### config.mk
export PLATFORM = asap7
export DESIGN_NAME = edf_arbiter
export DESIGN_NICKNAME = d
export VERILOG_FILES = /design/src/rtl/edf_arbiter.sv
export SDC_FILE = /design/constraint.sdc
export NUM_CORES = 1
export LEC_CHECK = 0
export BUFFER_PORTS_ARGS = -buffer_cell BUFx2_ASAP7_75t_R
export CAP_MARGIN = 20
export CORE_MARGIN = 3
export CORE_UTILIZATION = 50
export CORNER = BC
export CTS_CLUSTER_DIAMETER = 25
export DETAILED_ROUTE_END_ITERATION = 8
export PLACE_DENSITY = 0.83
export SYNTH_ARGS = -nofsm -noshare
export SYNTH_HDL_FRONTEND = slang
export SYNTH_SLANG_ARGS = --single-unit
### constraint.sdc
# times in ps, capacitances in fF
create_clock -name clk_i -period 410 [get_ports clk_i]
set_clock_uncertainty 10 [all_clocks]
set_input_delay 82 -clock clk_i [delete_from_list [all_inputs] [get_ports clk_i]]
set_output_delay 82 -clock clk_i [all_outputs]
set_load 1 [all_outputs]
### src/rtl/edf_arbiter.sv
// Earliest-deadline-first interrupt arbiter: sequentially scans one gateway cell per
// cycle, presents the earliest-deadline pending source and issues a one-hot claim on ack.
module edf_arbiter #(
   parameter int unsigned NrSrc   = 4,
   parameter int unsigned DlWidth = 64,
   parameter int unsigned IdWidth = $clog2(NrSrc)
) (
   input  logic                       clk_i,
   input  logic                       rst_ni,
   input  logic [NrSrc-1:0]           ip_i,
   input  logic [NrSrc*DlWidth-1:0]   dl_i,
   input  logic                       ack_i,
   output logic                       irq_o,
   output logic [IdWidth-1:0]         irq_id_o,
   output logic [DlWidth-1:0]         irq_dl_o,
   output logic [NrSrc-1:0]           claim_o
);

   typedef enum logic {SCAN, CLAIM} state_e;

   localparam logic [IdWidth-1:0] LastIdx = IdWidth'(NrSrc - 1);

   state_e               state_q, state_d;
   logic [IdWidth-1:0]   idx_q, idx_d;
   logic                 cand_valid_q, cand_valid_d;
   logic [IdWidth-1:0]   cand_id_q, cand_id_d;
   logic [DlWidth-1:0]   cand_dl_q, cand_dl_d;
   logic                 irq_q, irq_d;
   logic [IdWidth-1:0]   irq_id_q, irq_id_d;
   logic [DlWidth-1:0]   irq_dl_q, irq_dl_d;
   logic [NrSrc-1:0]     claim_q, claim_d;

   logic [DlWidth-1:0]   dl_arr [NrSrc];
   logic [DlWidth-1:0]   cur_dl;
   logic                 hit;
   logic                 eval_valid;
   logic [IdWidth-1:0]   eval_id;
   logic [DlWidth-1:0]   eval_dl;

   always_comb begin
      for (int unsigned k = 0; k < NrSrc; k++) begin
         dl_arr[k] = dl_i[k*DlWidth +: DlWidth];
      end
   end

   assign cur_dl = dl_arr[idx_q];

   always_comb begin
      state_d      = state_q;
      idx_d        = idx_q;
      cand_valid_d = cand_valid_q;
      cand_id_d    = cand_id_q;
      cand_dl_d    = cand_dl_q;
      irq_d        = irq_q;
      irq_id_d     = irq_id_q;
      irq_dl_d     = irq_dl_q;
      claim_d      = '0;

      // Strict less-than keeps the earlier candidate on ties: lowest index wins.
      hit        = ip_i[idx_q] && (!cand_valid_q || (cur_dl < cand_dl_q));
      eval_valid = cand_valid_q | hit;
      eval_id    = hit ? idx_q  : cand_id_q;
      eval_dl    = hit ? cur_dl : cand_dl_q;

      case (state_q)
         SCAN: begin
            if (ack_i && irq_q) begin
               claim_d      = NrSrc'(1) << irq_id_q;
               irq_d        = 1'b0;
               state_d      = CLAIM;
               cand_valid_d = 1'b0;
               cand_id_d    = '0;
               cand_dl_d    = '0;
               idx_d        = '0;
            end else begin
               if (irq_q && !ip_i[irq_id_q]) begin
                  irq_d = 1'b0;
               end
               // A completed scan overrides the drop check above.
               if (idx_q == LastIdx) begin
                  irq_d = eval_valid;
                  if (eval_valid) begin
                     irq_id_d = eval_id;
                     irq_dl_d = eval_dl;
                  end
                  cand_valid_d = 1'b0;
                  cand_id_d    = '0;
                  cand_dl_d    = '0;
                  idx_d        = '0;
               end else begin
                  cand_valid_d = eval_valid;
                  cand_id_d    = eval_id;
                  cand_dl_d    = eval_dl;
                  idx_d        = idx_q + IdWidth'(1);
               end
            end
         end
         CLAIM: begin
            state_d = SCAN;
            idx_d   = '0;
         end
         default: begin
            state_d = SCAN;
         end
      endcase
   end

   always_ff @(posedge clk_i or negedge rst_ni) begin
      if (!rst_ni) begin
         state_q      <= SCAN;
         idx_q        <= '0;
         cand_valid_q <= 1'b0;
         cand_id_q    <= '0;
         cand_dl_q    <= '0;
         irq_q        <= 1'b0;
         irq_id_q     <= '0;
         irq_dl_q     <= '0;
         claim_q      <= '0;
      end else begin
         state_q      <= state_d;
         idx_q        <= idx_d;
         cand_valid_q <= cand_valid_d;
         cand_id_q    <= cand_id_d;
         cand_dl_q    <= cand_dl_d;
         irq_q        <= irq_d;
         irq_id_q     <= irq_id_d;
         irq_dl_q     <= irq_dl_d;
         claim_q      <= claim_d;
      end
   end

   assign irq_o    = irq_q;
   assign irq_id_o = irq_id_q;
   assign irq_dl_o = irq_dl_q;
   assign claim_o  = claim_q;

endmodule

==> results of run 1 <==
## worst paths after layout
path,slack [ps],startpoint,endpoint
setup reg to reg,-6,idx_q[0]$_DFF_PN0_,irq_dl_o[37]$_DFFE_PN0P_
max in group asynchronous,262,rst_ni,irq_dl_o[55]$_DFFE_PN0P_
min in group clk_i,29,irq_dl_o[56]$_DFFE_PN0P_,irq_dl_o[56]$_DFFE_PN0P_
hold reg to reg,29,irq_dl_o[56]$_DFFE_PN0P_,irq_dl_o[56]$_DFFE_PN0P_
setup / recovery,-6,idx_q[0]$_DFF_PN0_,irq_dl_o[37]$_DFFE_PN0P_
hold / removal,18,rst_ni,cand_dl_q[50]$_DFFE_PN0N_
## report_power, final
part | leakage [uW] | switching, uW | internal, uW
logic | 0.0988 | 2280 | 2250
registers | 0.0162 | 206 | 867
clock network | 0.00440 | 230 | 276
total | 0.119 | 2720 | 3400
## metal layers
metal	global-route usage (%)	vias up	part of all wire [%]
M1	-	5213	-
M7	0	-	0
M3	17.75	1218	44
M2	19.52	7475	30
M5	4.474	2	7.2
M4	7.074	197	19
M6	0	0	0
## critical path: stages, from the launching register on
cell,delay [ps]
DFFASRHQNx1,47
BUFx3,22
BUFx10,23
NAND2x1,15
OA211x2,23
OR2x2,17
XNOR2x2,25
OR4x1,25
OR5x1,32
OA221x2,30
AO22x1,22
AOI21x1,16
BUFx6f,23
BUFx6f,23
OA21x2,19
AOI22x1,9
## sequential cells by signal (all words and copies together) (netlist names)
name and cells:
irq_dl_o 64, cand_dl_q 64, idx_q 2, cand_id_q 2, state_q 1, claim_o 4
irq_id_o 2, irq_o 1, cand_valid_q 1
## cell usage in the layout, fill, tap and decap left out, types with 8 or more instances in the layout
master and count:
AND2x2 25, AND3x1 8, AO21x1 37, AO21x2 10, AOI21x1 17, AOI22x1 64
BUFx10 19, BUFx12f 12, BUFx2 333, BUFx3 71, BUFx6f 30, DFFASRHQNx1 141
INVx1 231, MAJx2 33, NAND2x1 154, NOR2x1 12, OA211x2 97, OA21x2 75
OAI21x1 32, OAI22x1 67, OR2x2 50, OR3x1 30, OR4x1 9, TIEHIx1 141
XNOR2x2 52
## logic make-up after synthesis
kind of cell / Yosys count / synth area share (%)
AOI/OAI and AO/OA: 421 / 31.66
buffers and inverters: 322 / 11.24
other: 1 / 0.02671
adders and majority gates: 33 / 2.645
and+or+nand+nor: 302 / 16.38
DFF: 141 / 32.64
xor gates and xnor gates: 55 / 5.405
## stage by stage
stage / instance area (um2) / setup TNS, ps / util (%) / setup slack (ps)
finish: 210.7 / -135.3 / 65.54 / -5.853
global route: 210.7 / -753.3 / 65.54 / -12.53
CTS: 204.6 / 0 / 63.65 / 3.590
detailed placement: 199.5 / 0 / 62.07 / 3.046
global placement: 199.5 / 0 / 62.07 / 6.724
floorplan: 169.9 / 0 / - / 17.23
## final cells by class
class                   count  share of cell area [%]
inverters                 233                   4.859
clock buffers              19                   1.793
well taps                 132                   1.827
multi-input cells         811                   43.81
repair buffers            456                   18.81
flip-flops and latches    141                   25.37
clock inverters            11                  0.5952
tie cells                 141                   2.928
## repair_timing
item / in CTS / in global routing
gates cloned: 0 / 10
setup buffers: 0 / 27
resized for setup: 1 / 52
endpoints found under the setup margin: 7 / 129
pin swaps: 1 / 4
==> results_dict.tcl, run 1 <==
set metrics [dict create \
    hold_slack_ps 18.02 \
    slew-limit-headroom_pct 47.35 \
    clockRootBuffer "BUFx4" \
    syn-cell-area_um2 163.7 \
    track_usage_pct 9.850 \
    cts_buffers 17 \
    start_util_pct 50.94 \
    p_leak_uw 0.1195 \
    htreeDepth 4 \
    post_route_cells_drive_above_1_share_pct 46.85 \
    cts-hold-fix-buffers 0 \
    synth_most_common_cell "INVx1" \
    start_kind "register" \
    core_um2 321.4 \
    period_needed_ps 415.9 \
    fillers 1538 \
    synth-main-ff-cell "DFFASRHQNx1" \
    via_per_inst 7.256 \
    path_clk_slew_ps 14 \
    power.density_nw_per_um2 29040 \
    globalplace.congestion 0.5950 \
    synth_cells 1275 \
    grt-ovfl-total 0 \
    finalSetupViolations 67 \
    wire_per_inst_um 2.616 \
    fin_crit_sh_pct 101.4 \
    die_w_um 24.10 \
    cp_max_fo 35 \
    ys_seq_area_share_pct 32.64 \
    ys_warn_count 1 \
    finalHoldViolations 0 \
    grt_pass1_vias 12730 \
    fmax_ghz 2.405 \
    synth_common_cells "231 x INVx1, 159 x NAND2x1, 141 x DFFASRHQNx1" \
    die_h_um 24.10 \
    drc 0 \
    numPortBuffers 333 \
    synth_area_leaders "DFFASRHQNx1 33%, NAND2x1 8.5%, OA211x2 6.9%" \
    drt_wl_total_mm 5.085 \
    grt_start_max_net_pins 58 \
    violations "setup timing" \
    area_growth_pct 28.66 \
    outcome "finished, violations left" \
    dieArea_um2 580.6 \
    wirelength_m2_mm 1.509 \
    crit_path_end_kind "register" \
    synth_largest_area_cell "DFFASRHQNx1" \
    stdcell_count 1944 \
    pin_count 334 \
    hold_path.class "in2async" \
    seq_area_um2 53.45 \
    vdd_drop_max_v 0.009325 \
    r2r.worst_path.cells 15 \
    required_ps 452 \
    clock-sinks 141 \
    multi_input_area_um2 92.29 \
    route.m4.wl_um 983 \
    num_vias 14110 \
    netlist.area_leader.share_pct 32.64 \
    setup_slack_ps -5.853 \
    rsz0062_at_grt "yes" \
    synth.avg_cell_area_um2 0.1284 \
    cts_tree "done" \
    num_rows 66 \
    grt_pass1_wl_mm 7.221 \
    synth-seq-cells 141 \
    drt_iter0_drc 320 \
    p_total_uw 6118 \
    clk_latency_ps 65 \
    synthArstFlopShare_pct 100.0 \
    wl_m3_mm 2.224 \
    ant_nets 0 \
    arrival_ps 458 \
    dr.pass1.iters 4 \
    worst_pin_slew_ps 168.5 \
    place_inst 1878 \
    nNetsFinal 2064 \
    worstSetupPathType "reg2reg" \
    diodes 0 \
    cts_max_path_buffers 2 \
    ys_types 38 \
    slew_violations 0 \
    cap_violations 0 \
    place.detailed.hpwl_mm 4.072 \
]
(Power assumes the default switching activity.)
==> run 2, diff against run 1 <==
==> config.mk (replaced) <==
export PLATFORM = asap7
export DESIGN_NAME = edf_arbiter
export DESIGN_NICKNAME = d
export VERILOG_FILES = /design/src/rtl/edf_arbiter.sv
export SDC_FILE = /design/constraint.sdc
export NUM_CORES = 1
export LEC_CHECK = 0
export BUFFER_PORTS_ARGS = -buffer_cell BUFx4_ASAP7_75t_R
export CAP_MARGIN = 20
export CORE_MARGIN = 3
export CORE_UTILIZATION = 50
export CORNER = BC
export CTS_CLUSTER_DIAMETER = 25
export DETAILED_ROUTE_END_ITERATION = 8
export PLACE_DENSITY_LB_ADDON = 0.3
export SYNTH_ARGS = -nofsm -noshare
export SYNTH_HDL_FRONTEND = slang
export SYNTH_SLANG_ARGS = --single-unit
==> run 2 against run 1 <==
First-iteration DRC count shrank 5.3%. The flow still finishes with violations (setup timing). Register-to-register slack got worse by 5 ps. Total power grew 9.7%. Sequential power hardly changed. Via count is 1.3% higher. Hold slack lost 12 ps. Clock power is 3% higher. Critical path depth up 2. Count of clock-buffer cells in the layout did not move. Setup slack lost 5.0 ps. Utilization is 4.9 points higher. Combinational power rose by 13%.
==> results_dict.tcl, run 2 (synthesis results as in run 1) <==
set metrics [dict create \
    outcome "finished, violations left" \
    violations "setup timing" \
    route.m4.wl_mm 1.036 \
    crit_end "irq_dl_o[12]$_DFFE_PN0P_" \
    via_per_inst 7.294 \
    vdd_drop_max_v 0.01123 \
    grt_pass1_vias 13060 \
    finalInstanceArea_um2 226.5 \
    num_rows 66 \
    diodes 0 \
    rsz0062_at_grt "yes" \
    arrival_ps 464 \
    track_usage_pct 10.27 \
    p_leak_uw 0.1382 \
    slew_violations 0 \
    die_h_um 24.10 \
    wire_per_inst_um 2.777 \
    clockRootBuffer "BUFx4" \
    start_util_pct 50.94 \
    required_ps 453 \
    place.detailed.hpwl_mm 4.116 \
    start_kind "register" \
    drt_wl_total_mm 5.440 \
    place_area_um2 208.0 \
    grt_pass1_wl_mm 7.473 \
    wirelength_m2_mm 1.598 \
    numPortBuffers 333 \
    die_w_um 24.10 \
    reg2reg_from "idx_q[0]$_DFF_PN0_" \
    fmax_ghz 2.376 \
    grt-ovfl-total 0 \
    area_growth_pct 38.31 \
    dieArea_um2 580.6 \
    multi_input_area_um2 93.11 \
    drc 0 \
    cts_buffers 17 \
    power.density_nw_per_um2 29620 \
    post_route_cells_drive_above_1_share_pct 47.78 \
    crit_path_end_kind "register" \
    fin_crit_sh_pct 102.6 \
    clock-sinks 141 \
    cts_max_path_buffers 2 \
    ant_nets 0 \
    period_needed_ps 420.8 \
    worstSetupPathType "reg2reg" \
    timing.rr.end "irq_dl_o[12]$_DFFE_PN0P_" \
    r2r.worst_path.cells 17 \
    path_clk_slew_ps 13 \
    globalplace.congestion 0.5876 \
    grt_start_max_net_pins 79 \
    clk_latency_ps 64 \
    final_cell_mix "336 x BUFx4, 232 x INVx1, 148 x NAND2x1" \
    cts_tree "done" \
    final_common_cell "BUFx4" \
    crit_start "idx_q[0]$_DFF_PN0_" \
    finalSetupViolations 85 \
    seq_area_um2 53.45 \
    slew-limit-headroom_pct 42.62 \
    num_vias 14290 \
    cap_violations 0 \
    core_um2 321.4 \
    drt_iter0_drc 303 \
    cp_max_fo 14 \
    nNetsFinal 2077 \
    dr.pass1.iters 3 \
    worst_pin_slew_ps 183.6 \
    pre_cts_slack_ps -2.752 \
    htreeDepth 4 \
    worst-r2r-setup-slack_ps -11 \
    wl_m3_mm 2.411 \
    setup_slack_ps -10.84 \
    pin_count 334 \
    hold_slack_ps 6.037 \
    hold_path.class "in2async" \
    finalHoldViolations 0 \
    fillers 1604 \
]
-- run 2: changes by cell type in the layout (fill, tap and decap cells not counted), sizes merged --
cell     delta
CKINVDC     -1
BUF        +12
INV         +4
-- run 2: metrics by stage --
step / util (%) / power [uW] / cells / setup TNS [ps]
detailed placement: 64.72 / 5341 / 1866 / -81.14
floorplan: - / 4544 / 1415 / 0
global route: 70.46 / 6906 / 1959 / -1196
global placement: 64.72 / 5302 / 1866 / -1.192
finish: 70.46 / 6708 / 1959 / -501.2
CTS: 67.89 / 6212 / 1916 / 0
-- run 2: what timing repair did --
action	4_1_cts	5_1_grt
setup buffers	10	27
hold buffers	0	0
cloned	8	17
setup endpoints to repair	127	132
pin swaps	19	33
resized for setup	56	94
-- run 2: worst min-delay path by stage --
stage	cells after the start	end	slack (ps)
finish	1	claim_o[2]$_DFF_PN0_	6
global route	1	claim_o[2]$_DFF_PN0_	4
CTS	1	claim_o[2]$_DFF_PN0_	5
detailed placement	1	cand_dl_q[7]$_DFFE_PN0N_	28
global placement	1	cand_id_q[0]$_DFFE_PN0N_	28
floorplan	1	cand_id_q[0]$_DFFE_PN0N_	27
-- run 2: cell type report --
cell class              instances  share of cell area (%)
tie cells                     141                   2.723
repair buffers                468                   24.09
clock buffers                  19                   1.668
inverters                     233                   4.539
repair inverters                1                 0.01931
clock inverters                13                  0.5473
flip-flops and latches        141                   23.60
multi-input cells             811                   41.12
well taps                     132                   1.700
-- run 2: power breakdown --
group          switching, uW  internal, uW
registers                210           867
logic                   2410          2700
clock network            240           279
total                   2860          3850
-- run 2: worst max-delay path, stage by stage (launching register included) --
cell,delay (ps)
DFFASRHQNx1,48
BUFx6f,22
BUFx6f,15
INVx5,7
BUFx12f,15
OAI21x1,17
AO21x1,21
XNOR2x2,26
OR4x1,32
OR3x1,22
OA222x2,24
AO221x1,24
AOI21x1,13
BUFx6f,15
BUFx6f,17
BUFx6f,22
OA21x2,19
AOI22x1,9
-- run 2: routing by layer --
layer	vias up	track usage (%)	share of wire, %
M1	5239	-	-
M2	7676	19.34	29
M3	1148	18.84	44
M4	223	7.779	19
M5	2	4.975	7.2
M6	0	0	0
M7	-	0	0
==> run 3, diff against run 2 <==
--- a/config.mk
+++ b/config.mk
@@ -5,14 +5,17 @@
 export SDC_FILE = /design/constraint.sdc
 export NUM_CORES = 1
 export LEC_CHECK = 0
+export ABC_AREA = 1
 export BUFFER_PORTS_ARGS = -buffer_cell BUFx4_ASAP7_75t_R
 export CAP_MARGIN = 20
 export CORE_MARGIN = 3
-export CORE_UTILIZATION = 50
+export CORE_UTILIZATION = 52
 export CORNER = BC
 export CTS_CLUSTER_DIAMETER = 25
 export DETAILED_ROUTE_END_ITERATION = 8
+export MAX_ROUTING_LAYER = M5
 export PLACE_DENSITY_LB_ADDON = 0.3
+export SETUP_SLACK_MARGIN = 15.0
 export SYNTH_ARGS = -nofsm -noshare
 export SYNTH_HDL_FRONTEND = slang
 export SYNTH_SLANG_ARGS = --single-unit
==> run 3 against run 2 <==
The run ends with slew limit unresolved. Sequential power barely moved. Total power increased by 16%. Clock power increased by 8.5%. Count of clock-buffer cells in the layout is 6 higher. Area after synthesis rose by 31%. Sequential share of layout area decreased by 4.2 points. Non-clock buffer count down 3. Utilization is 2.6 points lower. Combinational power rose by 19%. Design area up 22%. Critical path type unchanged.
==> results_dict.tcl, run 3 <==
set metrics [dict create \
    outcome "finished, violations left" \
    violations "slew limit" \
    m2_usage_pct 21.55 \
    synth_compound_area_share_pct 28.29 \
    synth_area_leaders "DFFASRHQNx1 25%, NAND2x1 22%, OAI21x1 14%" \
    cap_violations 0 \
    worstSetupPathType "reg2reg" \
    combPwrFrac_pct 78.7 \
    cp_cell_sequence "BUFx6f > BUFx10 > NAND2x2 > AOI21x1 > OAI21x1 > NAND2x1 > NAND2x1 > INVx1 > NAND2x1 > NOR2x1 > NAND2x1 > AOI21x1 > OAI21x1 > AOI21x1 > BUFx5 > OAI21x1 > NAND2x1 > OAI21x1" \
    power.density_nw_per_um2 28180 \
    pwr-share-seq_pct 14.1 \
    p_total_uw 7759 \
    cpMostUsedCell "NAND2x1" \
    htreeDepth 4 \
    grt_start_max_net_pins 65 \
    place.detailed.hpwl_mm 4.831 \
    clockRootBuffer "BUFx4" \
    vdd_drop_max_v 0.01044 \
    slew_violations 6 \
    ant_nets 0 \
    path_clk_slew_ps 13 \
    place_area_um2 256.0 \
    die_h_um 26.34 \
    final_cell_mix "503 x NAND2x1, 340 x BUFx4, 267 x OAI21x1" \
    gr-usage-m3_pct 19.39 \
    crit_path_end_kind "register" \
    worst_pin_slew_ps 321.4 \
    p_switching_uw 4104 \
    post_route_cells_drive_above_1_share_pct 25.08 \
    cts_max_path_buffers 2 \
    synth_largest_area_cell "DFFASRHQNx1" \
    nNetsFinal 2670 \
    hold_path.class "in2async" \
    drt_iter0_drc 239 \
    ys_warn_count 1 \
    cts-hold-fix-buffers 0 \
    switching_share_pct 52.89 \
    grt-ovfl-total 0 \
    hold_slack_ps 11.88 \
    synth.avg_cell_area_um2 0.1139 \
    clock-sinks 141 \
    p_int_uw 3655 \
    synth_comb_area_leader "simple AND/OR/NAND/NOR gates" \
    synth-seq-cells 141 \
    numPortBuffers 333 \
    synth-main-ff-cell "DFFASRHQNx1" \
    num_vias 17630 \
    die_w_um 26.34 \
    synth_cells 1889 \
    synth_most_common_cell "NAND2x1" \
    synthArstFlopShare_pct 100.0 \
    syn-cell-area_um2 215.1 \
    grt_pass1_wl_mm 8.874 \
    finalInstanceArea_um2 275.3 \
    clk_latency_ps 64 \
    num_rows 74 \
    cts_tree "done" \
    use_m4_pct 3.622 \
    finalSetupViolations 0 \
    reg2reg_from "idx_q[0]$_DFF_PN0_" \
    finalHoldViolations 0 \
    drc 0 \
    utilization_pct 67.87 \
    dr.pass1.iters 4 \
    critPathMaxStageDelay_ps 48 \
    arrival_ps 441 \
    track_usage_pct 13.03 \
    rsz0062_at_grt "yes" \
    slew-limit-headroom_pct -0.4247 \
    cts_buffers 17 \
    drt_wl_total_mm 6.176 \
    synth_common_cells "544 x NAND2x1, 267 x OAI21x1, 265 x NOR2x1" \
    diodes 0 \
    pin_count 334 \
    ys_types 25 \
    globalplace.congestion 0.6464 \
    ys_seq_area_share_pct 24.85 \
    final_common_cell "NAND2x1" \
    required_ps 447 \
    synth-xor-area-share_pct 2.088 \
    synth-simple-area-share_pct 34.78 \
    area_growth_pct 27.99 \
    crit_start "idx_q[0]$_DFF_PN0_" \
    fin_crit_sh_pct 98.34 \
    start_util_pct 53.03 \
    fmax_ghz 2.480 \
    fin_tns_setup_ps 0 \
    cp_max_fo 38 \
    start_kind "register" \
    netlist.area_leader.share_pct 24.85 \
    via_per_inst 6.864 \
    period_needed_ps 403.2 \
    cp_slowest_cell "DFFASRHQNx1" \
    wire_per_inst_um 2.405 \
    synth_adder_area_share_pct 0.3050 \
    pwr-share-clk_pct 7.2 \
    top_usage_layer "M2" \
    p_leak_uw 0.1611 \
    dieArea_um2 693.7 \
    core_um2 405.7 \
    grt_pass1_vias 15910 \
]
[run 3: routing by layer]
layer	up-vias	wire, um
M7	-	0
M6	0	0
M5	0	428
M4	252	760
M3	1168	2918
M2	9419	2069
M1	6788	-
[run 3: through the flow]
step           std cells  worst slack (ps)
6_report            2568             6.818
5_1_grt             2568             3.391
4_1_cts             2491             17.44
3_5_place_dp        2458             13.60
3_3_place_gp        2458             20.26
2_1_floorplan       2029             64.96
[run 3: worst paths after layout]
| kind | to | slack [ps] | depth (start not counted) |
|---|---|---|---|
| max in group asynchronous | irq_dl_o[37]$_DFFE_PN0P_ | 267 | 2 |
| min | cand_dl_q[26]$_DFFE_PN0N_ | 12 | 1 |
| min in group clk_i | state_q$_DFF_PN0_ | 33 | 2 |
| min reg2reg | irq_dl_o[11]$_DFFE_PN0P_ | 38 | 3 |
| max reg2reg | cand_dl_q[57]$_DFFE_PN0N_ | 7 | 18 |
| max | cand_dl_q[57]$_DFFE_PN0N_ | 7 | 18 |
[run 3: cell type report]
class                      instances  area, um2
multi-input combinational       1404      143.7
clock buffer                      25      4.899
sequential                       141      53.45
inverter                         236      10.50
tie                              141      6.167
timing repair inverter             1     0.1021
fill                            2166      130.3
clock inverter                     7     0.5686
timing repair buffer             465      51.63
tap                              148      4.316
[run 3: logic make-up (layout without fill, tap and decap cells)]
group	after synthesis	after routing
AOI/OAI and AO/OA	525	525
adders and majority gates	5	5
DFF	141	141
buffers and inverters	343	734
xor gates and xnor gates	28	28
other	1	141
and+or+nand+nor	846	846
[run 3: timing repair]
| item | in CTS | in global routing |
|---|---|---|
| setup endpoints to repair | 82 | 132 |
| gates resized for setup | 3 | 124 |
| pin swaps | 0 | 27 |
| gates cloned | 0 | 13 |
| setup buffers | 1 | 64 |
[run 3: power groups by stage]
stage / clock network, uW / logic (uW) / registers (uW)
2_1_floorplan: 0 / 4750 / 1080
3_3_place_gp: 0 / 5400 / 1100
3_5_place_dp: 0 / 5470 / 1100
4_1_cts: 562 / 5500 / 1090
5_1_grt: 581 / 6370 / 1110
6_report: 563 / 6100 / 1090
[run 3: critical path, delay by kind of cell, from the launching register on]
| kind | cells | cell delay [ps] |
|---|---|---|
| buffers and inverters | 4 | 90 |
| DFF | 1 | 48 |
| and+or+nand+nor | 7 | 97 |
| AOI/OAI and AO/OA | 7 | 100 |
